`src/rtl/state_button.sv`:
```
// state_button: top-level control FSM for the LED-matrix music demo.
// Conditions three raw push-buttons (synchronise, debounce, rising-edge
// detect) and sequences START -> MENU -> PLAY -> FINISH -> MENU.
// Ports:
//   clk           system clock, rising edge
//   rst           synchronous active-high reset
//   finish        song-finished level from the player (already clk-synchronous)
//   red_button    raw async button: START->MENU, MENU song decrement
//   blue_button   raw async button: MENU song increment, PLAY abort
//   yellow_button raw async button: MENU->PLAY, FINISH->MENU
//   song_confirm  registered selected song index
//   state         registered FSM state (START=00 MENU=01 PLAY=10 FINISH=11)
module state_button #(
   parameter int unsigned SYNC_STAGES     = 2,
   parameter int unsigned DEBOUNCE_CYCLES = 1,
   parameter int unsigned NUM_SONGS       = 3
) (
   input  logic       clk,
   input  logic       rst,
   input  logic       finish,
   input  logic       red_button,
   input  logic       blue_button,
   input  logic       yellow_button,
   output logic [1:0] song_confirm,
   output logic [1:0] state
);

   localparam int unsigned NB    = 3;
   localparam int unsigned CNT_W = (DEBOUNCE_CYCLES > 1) ? $clog2(DEBOUNCE_CYCLES) : 1;
   localparam int unsigned BTN_RED    = 0;
   localparam int unsigned BTN_BLUE   = 1;
   localparam int unsigned BTN_YELLOW = 2;
   localparam logic [CNT_W-1:0] CNT_LAST = CNT_W'(DEBOUNCE_CYCLES - 1);
   localparam logic [1:0]       SONG_MAX = 2'(NUM_SONGS - 1);

   typedef enum logic [1:0] {
      ST_START  = 2'b00,
      ST_MENU   = 2'b01,
      ST_PLAY   = 2'b10,
      ST_FINISH = 2'b11
   } state_e;

   logic [NB-1:0]          btn_raw;
   logic [SYNC_STAGES-1:0] sync_q [NB];
   logic [SYNC_STAGES-1:0] sync_d [NB];
   logic [CNT_W-1:0]       cnt_q  [NB];
   logic [CNT_W-1:0]       cnt_d  [NB];
   logic [NB-1:0]          deb_q, deb_d;
   logic [NB-1:0]          deb_d1_q, deb_d1_d;
   logic [NB-1:0]          press_c;

   state_e     state_q, state_d;
   logic [1:0] song_q, song_d;

   assign btn_raw = {yellow_button, blue_button, red_button};

   // Button conditioning: sync chain, mismatch-count debounce, rising edge.
   always_comb begin
      for (int i = 0; i < NB; i++) begin
         sync_d[i] = {sync_q[i][SYNC_STAGES-2:0], btn_raw[i]};
         cnt_d[i]  = '0;
         deb_d[i]  = deb_q[i];
         // Counter only advances while the synchronised level disagrees
         // with the debounced level; any agreeing cycle restarts it.
         if (sync_q[i][SYNC_STAGES-1] != deb_q[i]) begin
            if (cnt_q[i] == CNT_LAST) begin
               deb_d[i] = sync_q[i][SYNC_STAGES-1];
            end else begin
               cnt_d[i] = cnt_q[i] + CNT_W'(1);
            end
         end
      end
      deb_d1_d = deb_q;
      press_c  = deb_q & ~deb_d1_q;
   end

   // Next-state and song selection.
   always_comb begin
      state_d = state_q;
      song_d  = song_q;
      unique case (state_q)
         ST_START: begin
            if (press_c[BTN_RED]) state_d = ST_MENU;
         end
         ST_MENU: begin
            if (press_c[BTN_YELLOW]) begin
               state_d = ST_PLAY;
            end else if (press_c[BTN_RED]) begin
               song_d = (song_q == 2'd0) ? SONG_MAX : song_q - 2'd1;
            end else if (press_c[BTN_BLUE]) begin
               song_d = (song_q == SONG_MAX) ? 2'd0 : song_q + 2'd1;
            end
         end
         ST_PLAY: begin
            if (finish) begin
               state_d = ST_FINISH;
            end else if (press_c[BTN_BLUE]) begin
               state_d = ST_MENU;
            end
         end
         ST_FINISH: begin
            if (press_c[BTN_YELLOW]) state_d = ST_MENU;
         end
         default: state_d = ST_START;
      endcase
   end

   always_ff @(posedge clk) begin
      if (rst) begin
         for (int i = 0; i < NB; i++) begin
            sync_q[i] <= '0;
            cnt_q[i]  <= '0;
         end
         deb_q    <= '0;
         deb_d1_q <= '0;
         state_q  <= ST_START;
         song_q   <= 2'd0;
      end else begin
         for (int i = 0; i < NB; i++) begin
            sync_q[i] <= sync_d[i];
            cnt_q[i]  <= cnt_d[i];
         end
         deb_q    <= deb_d;
         deb_d1_q <= deb_d1_d;
         state_q  <= state_d;
         song_q   <= song_d;
      end
   end

   assign state        = state_q;
   assign song_confirm = song_q;

endmodule

```
`config.mk`:
```
export PLATFORM = ihp-sg13g2
export DESIGN_NAME = state_button
export DESIGN_NICKNAME = d
export VERILOG_FILES = /design/src/rtl/state_button.sv
export SDC_FILE = /design/constraint.sdc
export NUM_CORES = 1
export LEC_CHECK = 0
export ABC_AREA = 0
export BUFFER_PORTS_ARGS = -buffer_cell sg13g2_buf_4
export CORE_MARGIN = 24
export CORE_UTILIZATION = 30
export DETAILED_ROUTE_END_ITERATION = 10
export SLEW_MARGIN = 20
export SYNTH_ARGS = -nofsm -noshare
export SYNTH_HDL_FRONTEND = slang
export SYNTH_SLANG_ARGS = --single-unit
```
`constraint.sdc`:
```
create_clock -name clk -period 1.7 [get_ports clk]
set_input_delay 0.17 -clock clk [delete_from_list [all_inputs] [get_ports clk]]
set_output_delay 0.17 -clock clk [all_outputs]
set_load 0.02 [all_outputs]
```
==> results of run 1 <==
cell usage in the layout (no fill, tap or decap):
cell type         n
sg13g2_or2_1      1
sg13g2_buf_1      2
sg13g2_o21ai_1    2
sg13g2_tiehi     16
sg13g2_a21oi_1    3
sg13g2_xnor2_1    1
sg13g2_dfrbpq_1  16
sg13g2_nor2b_2    1
sg13g2_nor3_1     2
sg13g2_nand2b_1   3
sg13g2_nor4_1     1
sg13g2_buf_4      9
sg13g2_buf_2      5
sg13g2_a221oi_1   3
sg13g2_nor2b_1   14
sg13g2_and2_1     1
sg13g2_mux2_1     1
sg13g2_nor3_2     1
sg13g2_nand2_1    1
sg13g2_inv_1      3
sg13g2_nor2_1     2
sg13g2_nand2b_2   2
critical path, delay by kind of cell (launching register included):
| kind | cells | cell delay, ns |
|---|---|---|
| flops | 1 | 0.23 |
| compound gates | 2 | 0.16 |
| simple gates | 2 | 0.33 |
worst min-delay path by stage:
stage	start	end	slack, ns
after floorplan	rst	song_confirm[0]	0.22
after global placement	sync_q[0][3]	deb_d1_d[1]	0.25
after detailed placement	sync_q[0][1]	deb_d1_d[0]	0.25
after CTS	rst	song_confirm[1]	0.11
after global routing	rst	song_confirm[0]	0.1
final	rst	song_confirm[1]	0.12
flip-flops by register name (all words and copies together) (netlist names):
register      cells
song_confirm      2
deb_d1_d          3
state             2
deb_d1_q          3
sync_q            6
power breakdown:
group / internal, uW / switching (uW) / total, uW
clock network: 58.0 / 78.3 / 136
logic: 15.2 / 13.2 / 28.4
registers: 519 / 2.86 / 522
through the flow:
stage          total power (uW)  worst slack, ns  hold slack [ns]  utilization, %  std cells
3_3_place_gp                556            0.909            0.249            38.2         85
4_1_cts                     695            0.853            0.113            39.4         90
2_1_floorplan               544            0.907            0.223               -         75
5_1_grt                     716            0.765           0.0957            39.4         90
3_5_place_dp                557            0.874            0.253            38.2         85
6_report                    686            0.858            0.124            39.4         90
area by class of cell:
| class | count | area, sq um |
|---|---|---|
| timing repair buffer | 11 | 145 |
| inverter | 3 | 16.3 |
| multi-input combinational | 39 | 403 |
| fill | 243 | 2320 |
| clock buffer | 5 | 45.4 |
| sequential | 16 | 784 |
| tie | 16 | 116 |
logic make-up after synthesis:
kind of cell	Yosys count
buffers and inverters	4
AOI/OAI and AO/OA	8
other	1
and+or+nand+nor	29
DFF	16
muxes	1
xor gates and xnor gates	1
layer usage:
metal / vias up / global-route usage (%)
Metal5: - / 0
Metal1: 255 / -
Metal3: 8 / 4.10
Metal4: 0 / 0
Metal2: 190 / 5.06
==> results, run 1 <==
- Of the synthesized area, sequential elements account for 64.4%.
- Clock skew on the completed layout was measured at 0.00388 ns.
- After clock tree synthesis, the flow added hold-fix buffers numbering 0.
- The share of synthesized area in the top cell type comes to 64.4%.
- Data on the critical path arrives at its endpoint at 0.90 ns.
- The initial antenna violation count is 0.
- The synthesized-area fraction occupied by ao, oa, aoi and oai cells is 7.30%.
- No sink is reached through more buffers than the 2 on the longest clock path.
- The final number of max-transition violations is 0.
- The amount of wire on Metal4 after detailed routing is 21 um.
- Relative to the synthesized area, the layout overhead comes to 24.0%.
- sg13g2_dfrbpq_1 is the most common cell in the netlist.
- Summed over all layers, the routed wires come to 1700 um.
- In this run the static leakage power is 0.150 uW.
- The cell row count is 16.
- The fraction of the cycle the final worst path needs is 49.5%.
- In this run the count of I/O pins placed on the die edge is 10.
- Setup repair after global routing left no endpoint under its margin.
- The slowest stage of the critical path is the sg13g2_dfrbpq_1 cell.
- TritonCTS built the clock tree.
- After routing the design area is 1510 sq um.
- Counting instances, the worst hold path has a depth of 2.
- The count of inserted antenna diode cells is 0.
- The final number of hold-violating endpoints is 0.
- The worst endpoint required time is 1.76 ns.
- The core area is 3830 sq um.
- The placed standard-cell area is 1460 sq um.
- The netlist uses 20 different library cells.
- In the routed layout, each cell is associated on average with a via count of 5.03.
- Global routing used 2.27% of the available tracks.
- For this configuration, the core starts out at a cell density of 31.8%.
- The kind of critical path is flop to flop.
- The clock reaches the later pin of the worst-skew pair after 0.18 ns.
- The capturing instance or port of the critical path is song_confirm[1].
- The total number of clock tree sinks is 16.
- The final sum of negative setup slack is 0 ns.
- For this design the ratio of total power to cell area is 455 nW/um^2.
- The first-pass GRT wire length is 2870 um.
- In this run the tightest slew margin relative to its limit is 92.9%.
- The number of max-fanout violations in the final report came to 0.
- The end of the worst register-to-register path is song_confirm[1].
- The number of synthesized register bits is 16.
- The number of buffers inserted to repair setup after CTS is 0.
- The worst hold path class is input port to flop.
- The routability congestion estimate from global placement is 0.516.
- The clock-pin slew of the registers on the worst-case setup and hold paths is 0.05 ns.
- Yosys attributes the largest share of cell area to sg13g2_dfrbpq_1 (64%), sg13g2_nor2b_1 (10%), sg13g2_a221oi_1 (3.6%).
- Measured along the y axis, the die boundary spans 112 um.
- Static timing analysis puts the maximum clock frequency at 1190 MHz.
- The largest fanout of any net on the critical path is 6.
- The actual slew at the worst max-slew pin is 0.177 ns.
- IR analysis of the VDD net gives a maximum drop of 2.36 mV.
- The via count is 453.
- The via count of the first global-routing pass came to 468.
- Setup violations remaining at the end of the flow were counted as 0.
- In the detailed route, the total length drawn on Metal3 is 832 um.
- The number of buffers created by CTS is 5.
- The gate count after technology mapping is 60.
- The startpoint identified for the worst register-to-register timing path is state[1].
- The summed instance area of the synthesized netlist is 1220 sq um.
- Across the placement rows, the number of tap cells is 0.
- The share of layout cells above drive strength 1 is 20.0%.
- Global routing finished with a remaining overflow of 0.
- The flow ran to the end, and the final reports show no timing, DRC or antenna violations.
- Input and output buffers added on the ports amount to 9.
- The mean instance size in the synthesized netlist is 20.3 sq um.
- The critical path startpoint category is a flop.
- For flop-to-flop paths, the worst setup slack is 0.86 ns.
- The residual antenna-violating net count after detailed routing is 0.
- The detailed-placement wirelength estimate is 1290 um.
- The mux contribution to synthesized area is 1.49%.
- Max-cap violations in this run came to 0.
- The wire length on Metal2 is 842 um.
- The critical path goes through nand2b_2 > nor4_1 > a221oi_1 > a21oi_1.
- The largest total area in the synthesized netlist belongs to sg13g2_dfrbpq_1.
- The largest single stage delay on the critical path is 0.23 ns.
- The most common flop cell mapped by yosys is sg13g2_dfrbpq_1.
- Counting cells, the worst reg-to-reg path comes to 4.
- The main combinational cell family by area after synthesis is simple AND/OR/NAND/NOR gates.
- For this block, the initial DRC count from the detailed router was 21.
- The synthesized-area fraction occupied by xor and xnor cells is 1.19%.
- The first-pass iteration count of the detailed router is 4.
- The die is 112 um wide.
- Post-CTS repair changed the size of 0 cells.
- The tree is rooted in a sg13g2_buf_2.
- After detailed routing, no signal wire sits above Metal4.
- STA classifies the critical path endpoint as a flop.
- Subtracting the final worst setup slack from the clock period gives 0.842 ns.
- The share of synthesized cell area in and, or, nand and nor gates is 23.1%.
- After synthesis, the most frequently instantiated cells are sg13g2_dfrbpq_1 (16), sg13g2_nor2b_1 (14).
- The H-tree depth reported by CTS is 2.
- The routed wire length per instance is 18.8 um.
- The startpoint of the most critical setup path is state[1].
- For this run, the number of Yosys warnings is 3.
- The full die area is 12500 sq um.
- The final layout contains 98 nets.
- The pin count of the biggest net entering global routing is 9.
- After detailed routing, the number of remaining DRC violations is 0.
Note: power is estimated with default switching activity, not from simulation.
==> run 2: changes to the inputs <==
==> constraint.sdc (replaced) <==
create_clock -name clk -period 0.85 [get_ports clk]
set_input_delay 0.085 -clock clk [delete_from_list [all_inputs] [get_ports clk]]
set_output_delay 0.085 -clock clk [all_outputs]
set_load 0.02 [all_outputs]
==> run 2 against run 1 <==
Net effect: critical path depth stayed put; critical path type unchanged; clock power up 100%; flip-flop and latch count stayed put.
==> results, run 2 (synthesis gave the netlist of run 1 again) <==
- The run finished with clean final reports.
- The first-pass GRT wire length is 2980 um (+3.8%).
- The largest clock skew in the final design is 0.00547 ns (+0.00160 ns).
- The chip width came to 112 um (unchanged).
- The part of the total power dissipated in sequential elements is 75.8% (-0.2 points).
- The fraction of the cycle the final worst path needs was 93.6% (+44 points).
- The switching share of power was 13.8% (+0.058 points).
- The amount of wire on Metal4 after detailed routing is 9 um (-57%).
- The average vias per placed instance is 4.95 (-1.7%).
- The startpoint of the most critical setup path is deb_d1_d[2].
- The number of cell instances on the worst register-to-register path is 4 (unchanged).
- The startpoint identified for the worst register-to-register timing path is deb_d1_d[2].
- The worst endpoint required time is 0.92 ns (-0.84 ns).
- The core area is 3830 sq um (unchanged).
- The wire length on Metal2 came to 902 um (+7.1%).
- The starting density of the core is 31.8% (unchanged).
- The placed standard-cell area is 1480 sq um (+0.99%).
- The worst hold path class is input port to flop.
- The worst supply voltage drop on vdd came to 4.98 mV (+110%).
- The capturing instance or port of the critical path is song_confirm[1].
- The area of all placed cells without fillers is 1530 sq um (+1.6%).
- The share of power burned in the clock network came to 19.9% (about the same).
- The headroom to the max-slew limit came to 94.2% (+1.3 points).
- The reported max-cap violation count came to 0 (unchanged).
- The number of ports placed on the die boundary is 10 (unchanged).
- The worst-case register-to-register setup slack is 0.05 ns (-0.80 ns).
- The via count of the first global-routing pass is 481 (+2.8%).
- The area added between synthesis and finish is 25.9%.
- Setup repair after global routing left no endpoint under its margin.
- STA classifies the critical path startpoint as a flop.
- The cell row count is 16 (unchanged).
- The library cell used as clock root buffer is sg13g2_buf_2.
- The H-tree depth reported by CTS is 2 (unchanged).
- The detailed-placement wirelength estimate is 1290 um (about the same).
- The detailed-routed wire length on Metal3 was 809 um (-2.8%).
- The residual antenna-violating net count after detailed routing came to 0 (unchanged).
- The actual slew at the worst max-slew pin is 0.145 ns (-0.0316 ns).
- The largest fanout of any net on the critical path was 5 (-1).
- The final cell count without fillers was 93 (+3.3%).
- The number of well taps is 0 (unchanged).
- The total internal power is 1190 uW (+100%).
- The arrival time reported for the critical path endpoint is 0.86 ns (-0.04 ns).
- The cell leakage power came to 0.149 uW (-0.78%).
- The first-pass iteration count of the detailed router is 3 (-1).
- The part of the power in combinational logic was 4.3% (+0.2 points).
- TritonCTS built the clock tree.
- The pin count of the biggest net entering global routing is 8 (-1).
- The maximum count of clock buffers along a single path was 2 (unchanged).
- The register with the most flip-flops in the final layout is sync_q.
- Leaving out fill and tap cells, the most frequent cells in the layout are sg13g2_tiehi (16), sg13g2_dfrbpq_1 (15), sg13g2_nor2b_1 (14), sg13g2_buf_4 (9).
- The maximum operating frequency is 1260 MHz (+5.8%).
- The latest clock arrival within the worst-skew pair is 0.18 ns (about the same).
- The number of design rule violations left after detail routing is 0 (unchanged).
- The post-detailed-routing wire length is 1720 um (+1.5%).
- The clock-pin slew of the registers on the worst-case setup and hold paths is 0.05 ns (about the same).
- The aggregate global-route resource usage is 2.28% (+0.0083 points).
- The setup path with the least slack is of type flop to flop.
- The count of inserted antenna diode cells is 0 (unchanged).
- The via count came to 460 (+1.5%).
- The most common cell after layout, fill and taps aside is sg13g2_tiehi.
- The net count of the finished layout is 101 (+3.1%).
- The number of max-fanout violations in the final report was 0 (unchanged).
- The initial antenna violation count was 0 (unchanged).
- The final count of negative-setup-slack endpoints is 0 (unchanged).
- The flip-flop count of the largest register after layout is 6 (unchanged).
- The routability congestion estimate from global placement came to 0.515 (-0.21%).
- The power per standard cell area was 897 nW/um^2 (+97%).
- The endpoint kind of the worst setup timing path is a flop.
- The final number of max-transition violations is 0 (unchanged).
- The share of layout cells above drive strength 1 is 20.4% (+0.43 points).
- The number of buffers created by CTS is 5 (unchanged).
- The final sum of negative setup slack is 0 ns (unchanged).
- The number of instances in the placed design is 87 (+2.4%).
- The height of the die is 112 um (unchanged).
- The total global routing overflow is 0 (unchanged).
- The uppermost layer routed is Metal4.
- The final number of hold-violating endpoints is 0 (unchanged).
- The switching power is 190 uW (+100%).
- The initial detailed-routing violation count is 21 (unchanged).
- The routed wire length per instance came to 18.5 um (-1.8%).
- The post-layout minimum cycle time is 0.796 ns (-0.0460 ns).
- The total number of clock tree sinks was 16 (unchanged).
- The port buffer count was 9 (unchanged).
- The endpoint identified for the worst register-to-register timing path is song_confirm[1].
- The full die area is 12500 sq um (unchanged).
## run 2: cell types whose count changed in the layout (fill, tap and decap cells not counted), sizes merged
cell | previous run | this run
buf | 16 | 19
## run 2: repair_timing
action | in CTS | in global routing
hold buffers | 0 | 0
setup buffers | 0 | 1
gates resized for setup | 0 | 1
setup endpoints to repair | 0 | 1
## run 2: metal layers
layer,up-vias,track usage (%)
Metal5,-,0
Metal4,0,0
Metal3,4,4.08
Metal2,192,5.14
Metal1,264,-
## run 2: through the flow
stage	total power [uW]	setup WS (ns)	hold slack [ns]	util, %
final	1380	0.0544	0.0487	40.0
after detailed placement	1110	0.0495	0.238	38.6
after floorplan	1090	0.0575	0.138	-
after global placement	1110	0.0763	0.237	38.6
after global routing	1430	0.00285	0.0254	40.0
after CTS	1390	0.0354	0.0418	39.8
## run 2: worst min-delay path by stage
stage / to / from / slack, ns / cells past startpoint
2_1_floorplan: song_confirm[0] / rst / 0.14 / 1
3_3_place_gp: deb_d1_d[1] / rst / 0.24 / 2
3_5_place_dp: deb_d1_d[1] / rst / 0.24 / 2
4_1_cts: deb_d1_q[1] / rst / 0.04 / 2
5_1_grt: sync_q[0][2] / blue_button / 0.03 / 2
6_report: deb_d1_d[1] / rst / 0.05 / 2
## run 2: critical path: stages, from the launching register on
cell and delay [ns]:
sg13g2_dfrbpq_2 0.20, sg13g2_nor2b_2 0.16, sg13g2_nor3_1 0.07, sg13g2_a221oi_1 0.16, sg13g2_a21oi_1 0.09
## run 2: power by group through the flow
| stage | Clock, uW | Sequential [uW] | Combinational, uW |
|---|---|---|---|
| 2_1_floorplan | 0 | 1060 | 31.9 |
| 3_3_place_gp | 0 | 1060 | 57.5 |
| 3_5_place_dp | 0 | 1060 | 58.9 |
| 4_1_cts | 291 | 1040 | 59.0 |
| 5_1_grt | 327 | 1040 | 66.2 |
| 6_report | 273 | 1040 | 59.5 |
## run 2: cell type report
type | instances | area (sq um)
Clock buffer | 5 | 45.4
Timing Repair Buffer | 14 | 167
Tie cell | 16 | 116
Inverter | 3 | 16.3
Sequential cell | 16 | 786
Multi-Input combinational cell | 39 | 403
Fill cell | 244 | 2300
==> run 3: changes to the inputs <==
--- a/config.mk
+++ b/config.mk
@@ -10,6 +10,8 @@
 export CORE_MARGIN = 24
 export CORE_UTILIZATION = 30
 export DETAILED_ROUTE_END_ITERATION = 10
+export GPL_TIMING_DRIVEN = 0
+export REMOVE_ABC_BUFFERS = 1
 export SLEW_MARGIN = 20
 export SYNTH_ARGS = -nofsm -noshare
 export SYNTH_HDL_FRONTEND = slang
==> run 3 against run 2 <==
Net effect: utilization is 0.90 points higher; sequential power hardly changed; cell area is 2.2% higher; first-iteration DRC count is 76% higher; critical path type unchanged.
==> results, run 3 (synthesis gave the netlist of run 1 again) <==
- The flow ran to the end, and the final reports show no timing, DRC or antenna violations.
- In the layout the commonest cells are sg13g2_tiehi (16), sg13g2_nor2b_1 (14), sg13g2_dfrbpq_1 (13), sg13g2_buf_4 (9), sg13g2_buf_1 (7).
- The number of max-fanout violations in the final report is 0 (unchanged).
- The via count is 467 (+1.5%).
- The kind of cell with the highest combined delay on the critical path is simple AND/OR/NAND/NOR gates.
- The total number of clock tree sinks was 16 (unchanged).
- The H-tree depth reported by CTS was 2 (unchanged).
- The number of buffers created by CTS was 5 (unchanged).
- The final number of hold-violating endpoints is 0 (unchanged).
- The buffering stage count on the worst path with inverters included was 0 (unchanged).
- The height of the die is 112 um (unchanged).
- The critical path goes through nand2b_2 > nor4_1 > a221oi_1 > a21oi_1.
- The detailed-routed wire length on Metal3 was 831 um (+2.7%).
- The latest clock arrival within the worst-skew pair is 0.19 ns (about the same).
- The fraction of the cycle the final worst path needs is 93.3% (-0.28 points).
- The number of ports placed on the die boundary came to 10 (unchanged).
- The power per standard cell area is 881 nW/um^2 (-1.8%).
- The placed standard-cell area was 1460 sq um (-0.98%).
- The endpoint kind of the worst setup timing path is a flop.
- The first-pass iteration count of the detailed router is 4 (+1).
- The highest-delay cell along the critical path is sg13g2_dfrbpq_2.
- The reported max-cap violation count came to 0 (unchanged).
- The initial antenna violation count came to 0 (unchanged).
- The initial detailed-routing violation count is 37 (+76%).
- The most common cell after layout, fill and taps aside is sg13g2_tiehi.
- The total stage count of the critical path was 4 (unchanged).
- The end of the worst register-to-register path is song_confirm[1].
- Setup repair after global routing could not meet its margin everywhere.
- The final hold slack is 0.0512 ns (+0.00249 ns).
- The average vias per placed instance is 4.86 (-1.7%).
- The port buffer count is 9 (unchanged).
- The first-pass GRT wire length is 2920 um (-2.1%).
- The library cell used as clock root buffer is sg13g2_buf_2.
- The total global routing overflow is 0 (unchanged).
- The number of well taps was 0 (unchanged).
- The headroom to the max-slew limit is 93.3% (-0.89 points).
- The maximum count of clock buffers along a single path is 2 (unchanged).
- The cell leakage power came to 0.147 uW (-0.81%).
- The largest clock skew in the final design is 0.00748 ns (+0.00200 ns).
- The flip-flop count of the largest register after layout is 6 (unchanged).
- The final worst slack came to 0.0567 ns (+0.00236 ns).
- The net count of the finished layout is 104 (+3.0%).
- The detailed-placement wirelength estimate is 1240 um (-4.5%).
- The maximum operating frequency is 1260 MHz (+0.30%).
- STA classifies the critical path startpoint as a flop.
- The startpoint identified for the worst register-to-register timing path is state[1].
- The startpoint of the most critical setup path is state[1].
- The count of inserted antenna diode cells is 0 (unchanged).
- The final count of negative-setup-slack endpoints was 0 (unchanged).
- The final number of max-transition violations is 0 (unchanged).
- The largest fanout of any net on the critical path is 5 (unchanged).
- The number of design rule violations left after detail routing is 0 (unchanged).
- The worst supply voltage drop on vdd was 8.80 mV (+77%).
- TritonCTS built the clock tree.
- The area of all placed cells without fillers is 1570 sq um (+2.2%).
- The arrival time reported for the critical path endpoint came to 0.85 ns (about the same).
- The core area came to 3830 sq um (unchanged).
- The actual slew at the worst max-slew pin was 0.168 ns (+0.0223 ns).
- The starting density of the core came to 31.8% (unchanged).
- The worst endpoint required time is 0.91 ns (about the same).
- The residual antenna-violating net count after detailed routing is 0 (unchanged).
- The worst-case register-to-register setup slack is 0.06 ns (about the same).
- The cell row count is 16 (unchanged).
- The share of layout cells above drive strength 1 is 21.9% (+1.4 points).
- The post-placement worst setup slack is 0.0347 ns (-0.0148 ns).
- The most flop-heavy register is sync_q.
- The capturing instance or port of the critical path is song_confirm[1].
- The post-detailed-routing wire length is 1770 um (+2.9%).
- The chip width came to 112 um (unchanged).
- The routability congestion estimate from global placement came to 0.504 (-2.3%).
- The number of cell instances on the worst register-to-register path is 4 (unchanged).
- The pin count of the biggest net entering global routing is 9 (+1).
- The delay of the slowest critical-path stage is 0.21 ns (about the same).
- The wire length on Metal2 is 895 um (-0.78%).
- The via count of the first global-routing pass is 483 (+0.42%).
- The area added between synthesis and finish is 28.8%.
- The routed wire length per instance is 18.4 um (-0.31%).
- The full die area is 12500 sq um (unchanged).
- The post-layout minimum cycle time was 0.793 ns (-0.00236 ns).
- The kind of critical path is flop to flop.
- The total power was 1380 uW (+0.44%).
- The tightest min-delay check is of the input port to flop type.
- The aggregate global-route resource usage is 2.29% (+0.017 points).
- The clock-pin slew of the registers on the worst-case setup and hold paths came to 0.05 ns (about the same).
- The amount of wire on Metal4 after detailed routing came to 45 um (+400%).
==> run 3: cell type report <==
class	count	area, sq um
flip-flops and latches	16	789
repair buffers	17	198
clock buffers	5	45.4
multi-input cells	39	403
fillers	241	2260
tie cells	16	116
inverters	3	16.3
==> run 3: worst min path at each step <==
stage | start | end | depth (start not counted)
after floorplan | rst | song_confirm[0] | 1
after global placement | blue_button | sync_q[0][2] | 2
after detailed placement | rst | deb_d1_q[0] | 2
after CTS | rst | deb_d1_q[0] | 2
after global routing | blue_button | sync_q[0][2] | 2
final | blue_button | sync_q[0][2] | 2
==> run 3: worst register-to-register path, stage by stage (launching register included) <==
cell and delay (ns):
sg13g2_dfrbpq_2 0.21, sg13g2_nand2b_2 0.14, sg13g2_nor4_1 0.16, sg13g2_a221oi_1 0.07, sg13g2_a21oi_1 0.09
==> run 3: repair_timing <==
item                                    in CTS  in global routing
hold buffers                                 0                  1
setup buffers                                0                  5
endpoints found under the hold margin        0                  1
endpoints found under the setup margin       0                  2
gates resized for setup                      0                  3
==> run 3: per-stage QoR <==
step	utilization, %	setup TNS (ns)	std cells
after floorplan	-	0	74
after global placement	37.8	0	83
after detailed placement	38.2	0	85
after CTS	39.4	0	90
after global routing	40.9	-0.0392	96
final	40.9	0	96
==> run 3: power by group <==
| group | total [uW] | switching [uW] | internal, uW |
|---|---|---|---|
| Combinational | 61.6 | 27.9 | 33.7 |
| Sequential | 1040 | 5.28 | 1040 |
| Clock | 276 | 159 | 116 |
| Total | 1380 | 193 | 1190 |
==> run 3: layer usage <==
layer / track usage (%) / vias up / share of wire (%)
Metal2: 5.49 / 189 / 51
Metal4: 0 / 0 / 2.5
Metal3: 3.87 / 9 / 47
Metal1: - / 269 / -
Metal5: 0 / - / 0
